--- src/rtl/musb_uart_tx_pkg.sv ---
// Shared definitions for the MUSB UART transmit path.
// - tx_state_e : transmitter FSM state encoding, shared with the receive side and monitors.
// - DataBits   : payload width of one 8N1 frame.
// - calc_div() : rounded bus-clock cycles per bit, evaluated at elaboration time.
package musb_uart_tx_pkg;

  localparam int unsigned DataBits = 8;

  typedef enum logic [1:0] {
    StIdle  = 2'd0,
    StStart = 2'd1,
    StData  = 2'd2,
    StStop  = 2'd3
  } tx_state_e;

  // Cycles per bit, rounded to nearest: (f_hz + baud/2) / baud.
  // 64-bit arithmetic so high bus frequencies cannot overflow the product.
  function automatic int unsigned calc_div(input int unsigned bus_freq_mhz,
                                           input int unsigned baud_rate);
    longint unsigned f_hz;
    longint unsigned baud;
    f_hz = 64'(bus_freq_mhz) * 64'd1_000_000;
    baud = 64'(baud_rate);
    return 32'((f_hz + baud / 64'd2) / baud);
  endfunction

endpackage

--- src/rtl/musb_uart_tx_if.sv ---
// Bus-side handshake bundle of the UART transmitter.
// - tx_data  : byte to enqueue
// - tx_write : single-cycle enqueue strobe
// - tx_full  : FIFO full, writes ignored while high
// - tx_empty : FIFO holds no bytes
// - tx_busy  : frame in progress or FIFO non-empty
// master: register logic driving writes; slave: the transmitter.
interface musb_uart_tx_if;
  import musb_uart_tx_pkg::*;

  logic [DataBits-1:0] tx_data;
  logic                tx_write;
  logic                tx_full;
  logic                tx_empty;
  logic                tx_busy;

  modport master (
    output tx_data,
    output tx_write,
    input  tx_full,
    input  tx_empty,
    input  tx_busy
  );

  modport slave (
    input  tx_data,
    input  tx_write,
    output tx_full,
    output tx_empty,
    output tx_busy
  );

endinterface

--- src/rtl/musb_fifo.sv ---
// Synchronous show-ahead FIFO, reusable by the UART receive path.
// - clk, rst     : bus clock, asynchronous active-high reset (flushes the FIFO)
// - wr_i         : push strobe; ignored while full_o is high, even if a pop coincides
// - wr_data_i    : data pushed
// - rd_i         : pop strobe; ignored while empty_o is high
// - rd_data_o    : head entry, valid whenever empty_o is low
// - full_o       : registered, occupancy == depth
// - empty_o      : registered, occupancy == 0
module musb_fifo #(
  parameter int unsigned DataWidth = 8,
  parameter int unsigned AddrWidth = 3
) (
  input  logic                 clk,
  input  logic                 rst,
  input  logic                 wr_i,
  input  logic [DataWidth-1:0] wr_data_i,
  input  logic                 rd_i,
  output logic [DataWidth-1:0] rd_data_o,
  output logic                 full_o,
  output logic                 empty_o
);

  localparam int unsigned Depth = 1 << AddrWidth;
  localparam logic [AddrWidth:0] DepthCnt = (AddrWidth + 1)'(Depth);

  logic [DataWidth-1:0] mem_q [Depth];
  logic [AddrWidth-1:0] wr_ptr_q, wr_ptr_d;
  logic [AddrWidth-1:0] rd_ptr_q, rd_ptr_d;
  logic [AddrWidth:0]   count_q, count_d;
  logic                 full_q, full_d;
  logic                 empty_q, empty_d;
  logic                 push, pop;

  // Qualified with the registered flags so a full FIFO never accepts a write.
  assign push = wr_i && !full_q;
  assign pop  = rd_i && !empty_q;

  always_comb begin
    wr_ptr_d = wr_ptr_q;
    rd_ptr_d = rd_ptr_q;
    count_d  = count_q;
    if (push) wr_ptr_d = wr_ptr_q + AddrWidth'(1);
    if (pop)  rd_ptr_d = rd_ptr_q + AddrWidth'(1);
    unique case ({push, pop})
      2'b10:   count_d = count_q + (AddrWidth + 1)'(1);
      2'b01:   count_d = count_q - (AddrWidth + 1)'(1);
      default: count_d = count_q;
    endcase
    full_d  = (count_d == DepthCnt);
    empty_d = (count_d == '0);
  end

  always_ff @(posedge clk or posedge rst) begin
    if (rst) begin
      wr_ptr_q <= '0;
      rd_ptr_q <= '0;
      count_q  <= '0;
      full_q   <= 1'b0;
      empty_q  <= 1'b1;
    end else begin
      wr_ptr_q <= wr_ptr_d;
      rd_ptr_q <= rd_ptr_d;
      count_q  <= count_d;
      full_q   <= full_d;
      empty_q  <= empty_d;
    end
  end

  // Storage needs no reset: the pointers define what is valid.
  always_ff @(posedge clk) begin
    if (push) mem_q[wr_ptr_q] <= wr_data_i;
  end

  assign rd_data_o = mem_q[rd_ptr_q];
  assign full_o    = full_q;
  assign empty_o   = empty_q;

endmodule

--- src/rtl/musb_uart_tx.sv ---
// UART transmitter: buffers bytes in a FIFO and serialises them as 8N1 frames.
// - clk, rst : bus clock, asynchronous active-high reset
// - bus      : slave side of the write handshake (tx_data/tx_write in, full/empty/busy out)
// - uart_tx  : registered serial line, idle high
// Each bit lasts DIV cycles; consecutive queued bytes go out with no idle gap.
module musb_uart_tx
  import musb_uart_tx_pkg::*;
#(
  parameter int unsigned BUS_FREQ        = 100,
  parameter int unsigned BAUD_RATE       = 115200,
  parameter int unsigned FIFO_ADDR_WIDTH = 3
) (
  input  logic         clk,
  input  logic         rst,
  musb_uart_tx_if.slave bus,
  output logic         uart_tx
);

  localparam int unsigned Div  = calc_div(BUS_FREQ, BAUD_RATE);
  localparam int unsigned CntW = (Div > 2) ? $clog2(Div) : 1;
  localparam logic [CntW-1:0] CntLoad = CntW'(Div - 1);

  if (Div < 2) begin : g_div_check
    $error("musb_uart_tx: bit divisor must be at least 2");
  end

  tx_state_e             state_q, state_d;
  logic [CntW-1:0]       baud_q, baud_d;
  logic [DataBits-1:0]   shift_q, shift_d;
  logic [2:0]            bit_cnt_q, bit_cnt_d;
  logic                  tx_q, tx_d;
  logic                  bit_end;
  logic                  pop;
  logic [DataBits-1:0]   fifo_rd_data;
  logic                  fifo_full;
  logic                  fifo_empty;

  musb_fifo #(
    .DataWidth (DataBits),
    .AddrWidth (FIFO_ADDR_WIDTH)
  ) u_fifo (
    .clk       (clk),
    .rst       (rst),
    .wr_i      (bus.tx_write),
    .wr_data_i (bus.tx_data),
    .rd_i      (pop),
    .rd_data_o (fifo_rd_data),
    .full_o    (fifo_full),
    .empty_o   (fifo_empty)
  );

  assign bit_end = (baud_q == '0);

  always_comb begin
    state_d   = state_q;
    baud_d    = baud_q;
    shift_d   = shift_q;
    bit_cnt_d = bit_cnt_q;
    tx_d      = tx_q;
    pop       = 1'b0;

    unique case (state_q)
      StIdle: begin
        baud_d = CntLoad;
        tx_d   = 1'b1;
        if (!fifo_empty) begin
          pop     = 1'b1;
          shift_d = fifo_rd_data;
          tx_d    = 1'b0;
          state_d = StStart;
        end
      end

      StStart: begin
        if (bit_end) begin
          baud_d    = CntLoad;
          tx_d      = shift_q[0];
          shift_d   = {1'b0, shift_q[DataBits-1:1]};
          bit_cnt_d = 3'd0;
          state_d   = StData;
        end else begin
          baud_d = baud_q - CntW'(1);
        end
      end

      StData: begin
        if (bit_end) begin
          baud_d = CntLoad;
          // bit_cnt_q is the index of the bit just finished.
          if (bit_cnt_q == 3'd7) begin
            tx_d    = 1'b1;
            state_d = StStop;
          end else begin
            tx_d      = shift_q[0];
            shift_d   = {1'b0, shift_q[DataBits-1:1]};
            bit_cnt_d = bit_cnt_q + 3'd1;
          end
        end else begin
          baud_d = baud_q - CntW'(1);
        end
      end

      StStop: begin
        if (bit_end) begin
          baud_d = CntLoad;
          // Chain straight into the next start bit when more data is queued.
          if (!fifo_empty) begin
            pop     = 1'b1;
            shift_d = fifo_rd_data;
            tx_d    = 1'b0;
            state_d = StStart;
          end else begin
            tx_d    = 1'b1;
            state_d = StIdle;
          end
        end else begin
          baud_d = baud_q - CntW'(1);
        end
      end

      default: begin
        baud_d  = CntLoad;
        tx_d    = 1'b1;
        state_d = StIdle;
      end
    endcase
  end

  always_ff @(posedge clk or posedge rst) begin
    if (rst) begin
      state_q   <= StIdle;
      baud_q    <= CntLoad;
      shift_q   <= '0;
      bit_cnt_q <= 3'd0;
      tx_q      <= 1'b1;
    end else begin
      state_q   <= state_d;
      baud_q    <= baud_d;
      shift_q   <= shift_d;
      bit_cnt_q <= bit_cnt_d;
      tx_q      <= tx_d;
    end
  end

  assign uart_tx      = tx_q;
  assign bus.tx_full  = fifo_full;
  assign bus.tx_empty = fifo_empty;
  assign bus.tx_busy  = (state_q != StIdle) || !fifo_empty;

endmodule

--- src/flat_wrapper.sv ---
// flat-port wrapper written by rule: the top's interface ports become plain ports
module musb_uart_tx_flat import musb_uart_tx_pkg::*;
#(
  parameter int unsigned BUS_FREQ        = 100,
  parameter int unsigned BAUD_RATE       = 115200,
  parameter int unsigned FIFO_ADDR_WIDTH = 3
)
  (clk, rst, uart_tx, bus_tx_data, bus_tx_write, bus_tx_full, bus_tx_empty, bus_tx_busy);
  musb_uart_tx_if bus_i ();
  input  logic clk;
  input  logic rst;
  output logic uart_tx;
  input wire logic [$bits(bus_i.tx_data)-1:0] bus_tx_data;
  input wire logic [$bits(bus_i.tx_write)-1:0] bus_tx_write;
  output wire logic [$bits(bus_i.tx_full)-1:0] bus_tx_full;
  output wire logic [$bits(bus_i.tx_empty)-1:0] bus_tx_empty;
  output wire logic [$bits(bus_i.tx_busy)-1:0] bus_tx_busy;
  assign bus_i.tx_data = bus_tx_data;
  assign bus_i.tx_write = bus_tx_write;
  assign bus_tx_full = bus_i.tx_full;
  assign bus_tx_empty = bus_i.tx_empty;
  assign bus_tx_busy = bus_i.tx_busy;
  musb_uart_tx #(.BUS_FREQ(BUS_FREQ), .BAUD_RATE(BAUD_RATE), .FIFO_ADDR_WIDTH(FIFO_ADDR_WIDTH)) u_core (.clk(clk), .rst(rst), .bus(bus_i), .uart_tx(uart_tx));
endmodule
--- config.mk ---
export PLATFORM = ihp-sg13g2
export DESIGN_NAME = musb_uart_tx_flat
export DESIGN_NICKNAME = d
export VERILOG_FILES = /design/src/rtl/musb_uart_tx_pkg.sv /design/src/rtl/musb_uart_tx_if.sv /design/src/rtl/musb_fifo.sv /design/src/rtl/musb_uart_tx.sv /design/src/flat_wrapper.sv
export SDC_FILE = /design/constraint.sdc
export NUM_CORES = 1
export LEC_CHECK = 0
export BUFFER_PORTS_ARGS = -buffer_cell sg13g2_buf_2
export CORE_AREA = 18 18 153 156
export DETAILED_ROUTE_END_ITERATION = 6
export DIE_AREA = 0 0 171 174
export PLACE_DENSITY_LB_ADDON = 0.05
export SETUP_SLACK_MARGIN = 0.2
export SYNTH_ARGS = -nofsm -noshare
export SYNTH_HDL_FRONTEND = slang
export SYNTH_SLANG_ARGS = --single-unit
--- constraint.sdc ---
create_clock -name clk -period 3.2 [get_ports clk]
set_clock_uncertainty 0.1 [all_clocks]
set_input_delay 0.16 -clock clk [delete_from_list [all_inputs] [get_ports clk]]
set_output_delay 0.16 -clock clk [all_outputs]
set_load 0.02 [all_outputs]
==> results of run 1 <==
==> state kept, by name, indices dropped and copies added (netlist names) <==
register	flops
u_core.u_fifo.count_q	4
u_core.u_fifo.empty_o	1
u_core.shift_q	8
u_core.u_fifo.mem_q	64
u_core.state_q	2
u_core.u_fifo.full_o	1
u_core.bit_cnt_q	3
u_core.uart_tx	1
u_core.u_fifo.wr_ptr_q	3
u_core.u_fifo.rd_ptr_q	3
u_core.baud_q	10
==> synthesized netlist by cell type (all sizes together) <==
cell type and count:
dfrbpq 100, mux2 73, buf 42, o21ai 31, nor2 19, nand2 17, mux4 16, xnor2 15
nand2b 12, nor3 11, a21oi 8, inv 7, nand3 7, nor4 6, nand4 5, and4 4
nor2b 4, xor2 4, a22oi 3, and2 3, a21o 2, a221oi 1, and3 1, nand3b 1
or2 1, or3 1, or4 1, tiehi 1
==> power groups by stage <==
stage	Combinational [mW]	Clock (mW)	Sequential, mW
2_1_floorplan	1.06	0	2.60
3_5_place_dp	1.18	0	2.72
3_3_place_gp	1.16	0	2.72
6_report	1.17	0.697	2.70
4_1_cts	1.19	0.717	2.71
5_1_grt	1.28	0.767	2.75
==> timing repair <==
item                                   in CTS  in global routing
endpoints found under the hold margin      64                  0
setup buffers                               0                  0
hold buffers                                8                  0
==> routing by layer <==
layer | up-vias | wire [um]
Metal5 | - | 0
Metal4 | 0 | 239
Metal3 | 32 | 5911
Metal2 | 1348 | 6828
Metal1 | 1607 | -
==> path summary, 6_finish.rpt <==
kind	startpoint	slack (ns)	to
hold / removal	rst	0.07	u_core.bit_cnt_q[0]
min in group clk	bus_tx_write	0.13	u_core.u_fifo.full_o
setup / recovery	u_core.baud_q[0]	1.49	u_core.u_fifo.count_q[1]
hold reg to reg	u_core.shift_q[7]	0.19	u_core.shift_q[7]
max in group asynchronous	rst	2.25	u_core.u_fifo.rd_ptr_q[2]
setup reg to reg	u_core.baud_q[0]	1.49	u_core.u_fifo.count_q[1]
==> cells by family after synthesis <==
kind of cell	after synthesis
mux	89
xor+xnor	19
simple gates	93
other cells	1
compound gates	45
buf+inv	49
flops	100
==> area by class of cell <==
class                      count  share of cell area, %
sequential                   100                  49.96
inverter                       7                 0.3886
tie                           64                  4.737
multi-input combinational    246                  35.84
timing repair buffer          46                  4.404
clock buffer                  17                  3.997
clock inverter                12                 0.6662
==> run_results.csv, run 1 <==
group,metric,value,unit
cts,htree_levels,4,
global_routing,top_usage_layer,"Metal2",
synth,yosys_warnings,1,
synth,synth-compound-area-share,4.889,%
setup_path,max_stage_delay,0.34,ns
setup_path,crit_type,"reg2reg",
finish,fin_area,9805,sq um
power_and_ir_drop,p_clk_share,15.3,%
power_and_ir_drop,powerDensity,465.6,nW/um^2
synth,synthTopCellsByArea,"dfrbpq_1 55%, mux2_1 14%, mux4_1 6.9%",
timing,max_freq,584.3,MHz
timing,relSlewSlack,67.50,%
setup_path,slowest_stage,"or4_1",
placed_design,dp_hpwl,9111,um
global_routing,grt_usage,6.237,%
power_and_ir_drop,net-switching-power,0.9833,mW
synth,ys_seq_area_share,55.25,%
setup_path,path_delay_family,"simple AND/OR/NAND/NOR gates",
synth,synthSimpleGateAreaFrac,9.699,%
cts,cts_resized,0,
cts,clock_path_buffers,2,
cts,clock-sinks,100,
placed_design,dp.cells,455,
setup_path,crit_path_cell_trace,"nand3b_1 -> or4_1 -> o21ai_1 -> buf_1 -> mux2_1 -> xnor2_1",
setup_path,path_depth,6,
die,die_height,174,um
placed_design,io_buffers,14,
setup_path,path_buf_inv,1,
worst_hold_path,hold_path.class,"in2async",
timing,maxSlewViolCount,0,
routing,routed_wl,12980,um
global_routing,metal2_usage,14.95,%
cts,clkTransAtPathRegs,0.04,ns
synth,synth.distinct_cells,37,
timing,hold_violations,0,
power_and_ir_drop,p_comb_share,25.6,%
routing,drc_errors,0,
cts,cts_tree,"built",
run_status,violations,"fanout limit",
global_routing,grt_start_max_net_pins,17,
cts,cts_made_buffers,17,
power_and_ir_drop,p_int,3.581,mW
global_routing,gr-usage-metal3,10.23,%
finish,drive_above_1_share,8.740,%
setup_path,reg2reg_depth,6,
setup_path,cp_max_fo,7,
synth,synth_top_area_cell,"dfrbpq_1",
power_and_ir_drop,sw_frac_of_total,21.54,%
finish,multiInputGateArea,3514,sq um
die,fp-row-count,36,
die,taps,0,
synth,synthCells,396,
timing,period_needed,1.711,ns
finish,n_fill_cell,959,
job,cap_violations,0,
setup_path,endpoint_kind,"register",
finish,register_area,4899,sq um
synth,yosysTopAreaCellShare,55.25,%
global_routing,grt_util_metal4,0.2236,%
global_routing,grt_pass1_vias,3235,
global_routing,grt_pass1_wl,21010,um
finish,diodes,0,
timing,setup_viol,0,
routing,drt_iter0_markers,152,
die,dieArea,29750,sq um
routing,routed_via_density,6.071,
power_and_ir_drop,power_leakage,588.6,nW
synth,synthesis.area,8867,sq um
global_routing,grt_remaining_overflow,0,
die,core,18290,sq um
timing,drv_fanout,1,
finish,nNetsFinal,493,
timing,rsz0062_at_grt,"false",
die,start_util,48.48,%
placed_design,post-place-ws,1.486,ns
power_and_ir_drop,vdd_drop_max,0.004721,V
synth,synthMuxAreaShare,21.94,%
routing,vias,2987,
finish,final_common_cell,"dfrbpq_1",
synth,avgSynthCellArea,22.39,sq um
placed_design,gp_congestion,0.4513,
setup_path,start_kind,"register",
timing,holdWs,0.06993,ns
global_routing,antenna_found_initial,0,
timing,setup-tns-final,0,ns
timing,tightestPinTransition,0.8149,ns
synth,synth_comb_area_leader,"multiplexers",
routing,post_drt_wl_per_cell,26.38,um
setup_path,cp.required,3.32,ns
placed_design,place_area,9217,sq um
setup_path,arrival,1.83,ns
routing,first_pass_iters,4,
timing,layout_setup_ws,1.489,ns
power_and_ir_drop,design_power_total,4.565,mW
cts,clkLatencyLatePin,0.34,ns
synth,synth-xor-area-share,3.110,%
synth,synth_seq_cells,100,
timing,min_period_over_period,53.48,%
die,die_w,171,um
routing,ant_nets,0,
power_and_ir_drop,pwr-share-seq,59.1,%
finish,final_cell_mix,"100 x dfrbpq_1, 67 x mux2_1, 64 x tiehi, 31 x o21ai_1, 24 x buf_1",
finish,instances_no_fill,492,
finish,fin_util,53.61,%
cts,root_buffer,"buf_4",
run_status,status,"finished with violations",
die,ios,15,
finish,area_delta_synth_final,10.58,%
Note: power is estimated with default switching activity, not from simulation.
==> inputs of run 2 (changes only) <==
Clock period 3.2 ns to 1.6 ns, I/O delays scaled along.
==> run_results.csv, run 2 (same netlist as run 1, synthesis figures left out) <==
group,metric,value,unit
run_status,status,"finished with violations",
run_status,violations,"fanout limit",
die,start_util,48.48,%
setup_path,path_buf_inv,1,
routing,ant_nets,0,
setup_path,slowest_stage,"or4_1",
timing,min_period_over_period,83.27,%
timing,relSlewSlack,85.87,%
cts,htree_levels,4,
finish,register_area,4903,sq um
die,die_w,171,um
finish,final_cell_mix,"98 x dfrbpq_1, 67 x mux2_1, 64 x tiehi, 32 x buf_1, 31 x o21ai_1",
die,fp-row-count,36,
setup_path,start_kind,"register",
die,ios,15,
setup_path,path_delay_family,"simple AND/OR/NAND/NOR gates",
power_and_ir_drop,vdd_drop_max,0.01143,V
timing,setup-tns-final,0,ns
cts,clkLatencyLatePin,0.34,ns
setup_path,cp_max_fo,5,
setup_path,max_stage_delay,0.24,ns
cts,clkTransAtPathRegs,0.04,ns
placed_design,io_buffers,14,
placed_design,dp_hpwl,9458,um
timing,hold_violations,0,
timing,period_needed,1.332,ns
worst_hold_path,hold_path.class,"in2reg",
finish,drive_above_1_share,11.33,%
finish,n_fill_cell,977,
timing,setup_viol,0,
timing,drv_fanout,1,
cts,cts_made_buffers,17,
finish,nNetsFinal,513,
timing,tightestPinTransition,0.3543,ns
global_routing,grt_remaining_overflow,0,
finish,final_common_cell,"dfrbpq_1",
finish,reg.largest.list,"u_core.u_fifo.mem_q: 64 flops, u_core.baud_q: 10 flops, u_core.shift_q: 8 flops",
routing,routed_wl,13460,um
setup_path,crit_path_cell_trace,"nand3b_1 -> or4_1 -> buf_2 -> nor3_2 -> and4_1 -> nor3_1",
global_routing,grt_pass1_vias,3316,
timing,rsz0062_at_grt,"true",
routing,routed_via_density,6.096,
setup_path,cp.required,1.72,ns
routing,post_drt_wl_per_cell,26.29,um
die,dieArea,29750,sq um
setup_path,endpoint_kind,"register",
job,cap_violations,0,
finish,largest_reg_flops,64,
placed_design,gp_congestion,0.4536,
timing,max_freq,750.6,MHz
routing,first_pass_iters,4,
setup_path,crit_type,"reg2reg",
timing,holdWs,0.09611,ns
die,die_height,174,um
global_routing,grt_usage,6.469,%
global_routing,antenna_found_initial,0,
finish,multiInputGateArea,3527,sq um
routing,drt_iter0_markers,130,
die,core,18290,sq um
cts,clock-sinks,100,
routing,drc_errors,0,
finish,largest-register,"u_core.u_fifo.mem_q",
cts,root_buffer,"buf_4",
timing,maxSlewViolCount,0,
power_and_ir_drop,power_leakage,572.7,nW
finish,area_delta_synth_final,13.18,%
global_routing,grt_pass1_wl,21740,um
cts,cts_tree,"built",
routing,vias,3121,
global_routing,grt_start_max_net_pins,17,
die,taps,0,
setup_path,arrival,1.46,ns
cts,clock_path_buffers,2,
finish,diodes,0,
power_and_ir_drop,powerDensity,921.3,nW/um^2
==> run 2: cell types whose count changed in the layout (fill, tap and decap cells not counted), sizes merged <==
| cell | previous run | this run |
|---|---|---|
| dlygate4sd3 | 8 | 9 |
| buf | 55 | 74 |
==> run 2: timing repair <==
action | in CTS | in global routing
hold endpoints to repair | 69 | 0
hold buffers | 9 | 0
setup buffers | 2 | 1
endpoints found under the setup margin | 19 | 20
resized for setup | 2 | 9
pin swaps | 1 | 7
==> run 2: through the flow <==
stage	setup WS (ns)	instance area (sq um)	instances	total power [mW]	utilization, %
after floorplan	0.2232	9324	459	7.318	-
after global placement	0.1308	9371	471	7.819	51.24
after detailed placement	0.1475	9371	471	7.851	51.24
after CTS	0.2081	9996	511	9.309	54.65
after global routing	0.1858	10040	512	9.726	54.87
final	0.2677	10040	512	9.245	54.87
==> run 2: metal layers <==
metal	vias to the layer above	part of all wire [%]	wire [um]	track usage (%)
Metal1	1645	-	-	-
Metal2	1435	54	7264	15.95
Metal3	41	44	5980	10.44
Metal4	0	1.6	215	0
Metal5	-	0	0	0
==> run 2: final timing paths <==
| path | start | to | slack (ns) | depth (start not counted) |
|---|---|---|---|---|
| hold reg to reg | u_core.baud_q[0] | u_core.baud_q[0] | 0.18 | 1 |
| hold / removal | bus_tx_write | u_core.u_fifo.count_q[2] | 0.1 | 6 |
| max in group asynchronous | rst | u_core.u_fifo.rd_ptr_q[2] | 0.64 | 5 |
| min in group asynchronous | rst | u_core.baud_q[1] | 0.37 | 3 |
| setup / recovery | u_core.baud_q[0] | u_core.bit_cnt_q[1] | 0.27 | 6 |
| setup reg to reg | u_core.baud_q[0] | u_core.bit_cnt_q[1] | 0.27 | 6 |
==> run 2: area by class of cell <==
class	instances	share of cell area [%]
Sequential cell	100	48.85
Inverter	7	0.3797
Multi-Input combinational cell	246	35.15
Clock buffer	17	3.905
Tie cell	64	4.628
Timing Repair Buffer	66	6.436
Clock inverter	12	0.6509
==> run 2: worst reg2reg max path: stages, from the launching register on <==
cell and delay (ns):
dfrbpq_2 0.20, nand3b_1 0.15, or4_1 0.24, buf_2 0.11, nor3_2 0.16, and4_1 0.21
nor3_1 0.04
==> run 2: report_power, final <==
part           switching [mW]  internal [mW]  total, mW
logic                   0.896           1.51       2.41
clock network           0.639          0.778       1.42
registers               0.484           4.94       5.42
total                    2.02           7.23       9.25
==> inputs of run 3 (changes only) <==
Settings changed: ABC_AREA from default to 1, CORE_AREA 18 18 153 156 to 18 18 149 152, DIE_AREA 0 0 171 174 to 0 0 167 170.
Clock period 1.6 ns to 1.25 ns, I/O delays scaled along.
==> run_results.csv, run 3 <==
group,metric,value,unit
global_routing,antenna_found_initial,0,
finish,largest-register,"u_core.u_fifo.mem_q",
setup_path,start_kind,"register",
timing,setup-tns-final,-4.439,ns
routing,wl_metal3,6088,um
power_and_ir_drop,power_leakage,461.0,nW
routing,vias,3896,
setup_path,cp_max_fo,4,
finish,n_fill_cell,907,
timing,relSlewSlack,89.91,%
power_and_ir_drop,p_clk_share,17.8,%
die,taps,0,
routing,routed_wl,14460,um
placed_design,place_area,9634,sq um
synth,avgSynthCellArea,16.48,sq um
routing,wl_metal4,321,um
timing,min_period_over_period,124.4,%
setup_path,crit_type,"reg2reg",
global_routing,grt_usage,7.204,%
die,die_height,170,um
global_routing,grt_pass1_vias,3926,
run_status,status,"finished with violations",
setup_path,r2r_setup_slack,-0.31,ns
finish,reg.largest.list,"u_core.u_fifo.mem_q: 64 flops, u_core.baud_q: 10 flops, u_core.shift_q: 8 flops",
setup_path,cpMostUsedCell,"nand2_2",
power_and_ir_drop,p_int,7.806,mW
synth,yosysTopAreaCellShare,58.74,%
finish,largest_reg_flops,64,
timing,layout_setup_ws,-0.3051,ns
routing,wl_metal2,8047,um
timing,max_freq,643.0,MHz
run_status,violations,"hold timing, fanout limit, setup timing",
synth,yosys_warnings,1,
power_and_ir_drop,net-switching-power,2.198,mW
cts,clkLatencyLatePin,0.33,ns
setup_path,r2r_start,"u_core.baud_q[1]",
die,fp-row-count,35,
routing,ant_nets,0,
finish,final_common_cell,"dfrbpq_1",
setup_path,endpoint_kind,"register",
cts,ctsHoldBuffers,8,
synth,synth.distinct_cells,20,
synth,synthTopCellsByArea,"dfrbpq_1 59%, nand2_1 6.1%, o21ai_1 6.1%",
routing,post_drt_wl_per_cell,20.28,um
routing,drc_errors,0,
cts,clock_path_buffers,2,
timing,tightestPinTransition,0.2531,ns
power_and_ir_drop,p_comb_share,20.2,%
cts,htree_levels,4,
synth,synth_top_flop_cell,"dfrbpq_1",
timing,drv_fanout,1,
setup_path,cp.required,1.37,ns
placed_design,gp_congestion,0.4650,
synth,synth_common_cells,"100 x dfrbpq_1, 70 x nand2_1, 56 x o21ai_1, 48 x a21oi_1, 48 x nor2_1",
synth,synth.most_common_cell,"dfrbpq_1",
timing,maxSlewViolCount,0,
finish,diodes,0,
routing,routed_via_density,5.464,
power_and_ir_drop,pwr-share-seq,62.0,%
finish,drive_above_1_share,23.00,%
worst_hold_path,hold_depth,4,
setup_path,crit_path_cell_trace,"nand2_2 -> nor3_2 -> nand3_1 -> nor3_2 -> nand3_1 -> nand2_2 -> nand4_1 -> buf_1 -> buf_1 -> nand2_2 -> nand2_2 -> nand3_1 -> nor2_1 -> nand2_1",
timing,rsz0062_at_grt,"true",
synth,ys_seq_area_share,58.74,%
cts,root_buffer,"buf_4",
worst_hold_path,holdPathEnd,"u_core.u_fifo.wr_ptr_q[0]",
finish,instances_no_fill,713,
global_routing,grt_start_max_net_pins,17,
placed_design,dp_hpwl,10640,um
cts,cts_made_buffers,17,
setup_path,timing.rr.end,"u_core.u_fifo.empty_o",
setup_path,reg2reg_depth,14,
finish,area_delta_synth_final,31.65,%
worst_hold_path,hold_path.class,"in2reg",
die,ios,15,
synth,synthCells,506,
finish,final_cell_mix,"95 x dfrbpq_1, 70 x buf_1, 64 x tiehi, 56 x nand2_1, 56 x o21ai_1",
power_and_ir_drop,vdd_drop_max,0.01857,V
synth,synth_top_area_cell,"dfrbpq_1",
timing,holdWs,-0.02208,ns
cts,clock-sinks,100,
finish,fin_area,10980,sq um
placed_design,post-place-ws,-0.3275,ns
timing,setup_viol,28,
setup_path,slowest_stage,"dfrbpq_2",
synth,synth_seq_cells,100,
cts,cts_tree,"built",
die,core,17270,sq um
finish,nNetsFinal,714,
synth,synthesis.area,8341,sq um
setup_path,max_stage_delay,0.19,ns
placed_design,io_buffers,14,
die,dieArea,28390,sq um
routing,top_layer,"Metal4",
worst_hold_path,hp-start,"bus_tx_write",
routing,drt_iter0_markers,174,
timing,period_needed,1.555,ns
power_and_ir_drop,design_power_total,10.00,mW
global_routing,grt_remaining_overflow,0,
die,start_util,48.29,%
timing,hold_violations,3,
routing,first_pass_iters,4,
global_routing,grt_pass1_wl,23670,um
die,die_w,167,um
finish,fin_util,63.57,%
job,cap_violations,0,
setup_path,arrival,1.68,ns
cts,clkTransAtPathRegs,0.04,ns
power_and_ir_drop,sw_frac_of_total,21.97,%
power_and_ir_drop,powerDensity,911.1,nW/um^2
placed_design,dp.cells,642,
run 3: cell count changes in the layout (fill, tap and decap cells not counted), moves of 24 or more:
cell	change
nor2_2	+28
buf_1	+38
mux2_1	-67
nand2_1	+40
inv_1	+35
a21oi_2	+24
o21ai_1	+25
run 3: power by group through the flow:
stage	combinational [mW]	sequential (mW)	clock (mW)
floorplan	1.20	6.06	0
global placement	1.50	6.19	0
detailed placement	1.55	6.21	0
CTS	1.83	6.19	1.84
global route	2.25	6.28	1.94
finish	2.02	6.20	1.78
run 3: how the worst max path moves through the flow:
stage / from / to / slack [ns] / cells after the start
after floorplan: u_core.baud_q[1] / u_core.u_fifo.empty_o / -0.33 / 13
after global placement: u_core.baud_q[1] / u_core.u_fifo.empty_o / -0.28 / 14
after detailed placement: u_core.baud_q[1] / u_core.u_fifo.full_o / -0.33 / 12
after CTS: u_core.baud_q[1] / u_core.u_fifo.full_o / -0.31 / 11
after global routing: u_core.baud_q[1] / u_core.u_fifo.full_o / -0.51 / 12
final: u_core.baud_q[1] / u_core.u_fifo.empty_o / -0.31 / 14
run 3: timing repair:
action / in CTS / in global routing
endpoints found under the hold margin: 60 / 1
setup endpoints to repair: 90 / 97
setup buffers: 26 / 8
gates resized for setup: 54 / 41
pin swaps: 10 / 4
run 3: logic make-up after synthesis:
| family | Yosys count | share of synthesized area, % |
|---|---|---|
| compound gates | 129 | 15.18 |
| xor+xnor | 5 | 0.8702 |
| buf+inv | 68 | 5.069 |
| flops | 100 | 58.74 |
| other cells | 1 | 0.08702 |
| simple gates | 203 | 20.06 |
run 3: layout make-up:
cell class	instances	area [sq um]	share of cell area [%]
clock buffer	17	391.9	3.569
clock inverter	12	65.32	0.5948
inverter	45	250.4	2.280
multi-input combinational	337	3315	30.19
sequential	100	4908	44.70
tie	64	464.5	4.230
timing repair buffer	138	1586	14.44
run 3: layer usage:
layer	GRT usage, %	up-vias
Metal1	-	2118
Metal2	18.98	1717
Metal3	10.79	61
Metal4	0.1639	0
Metal5	0	-
run 3: critical path, delay by kind of cell (launching register included):
family        cells  cell delay, ns
flops             1            0.19
simple gates     12            0.97
buf+inv           2            0.18
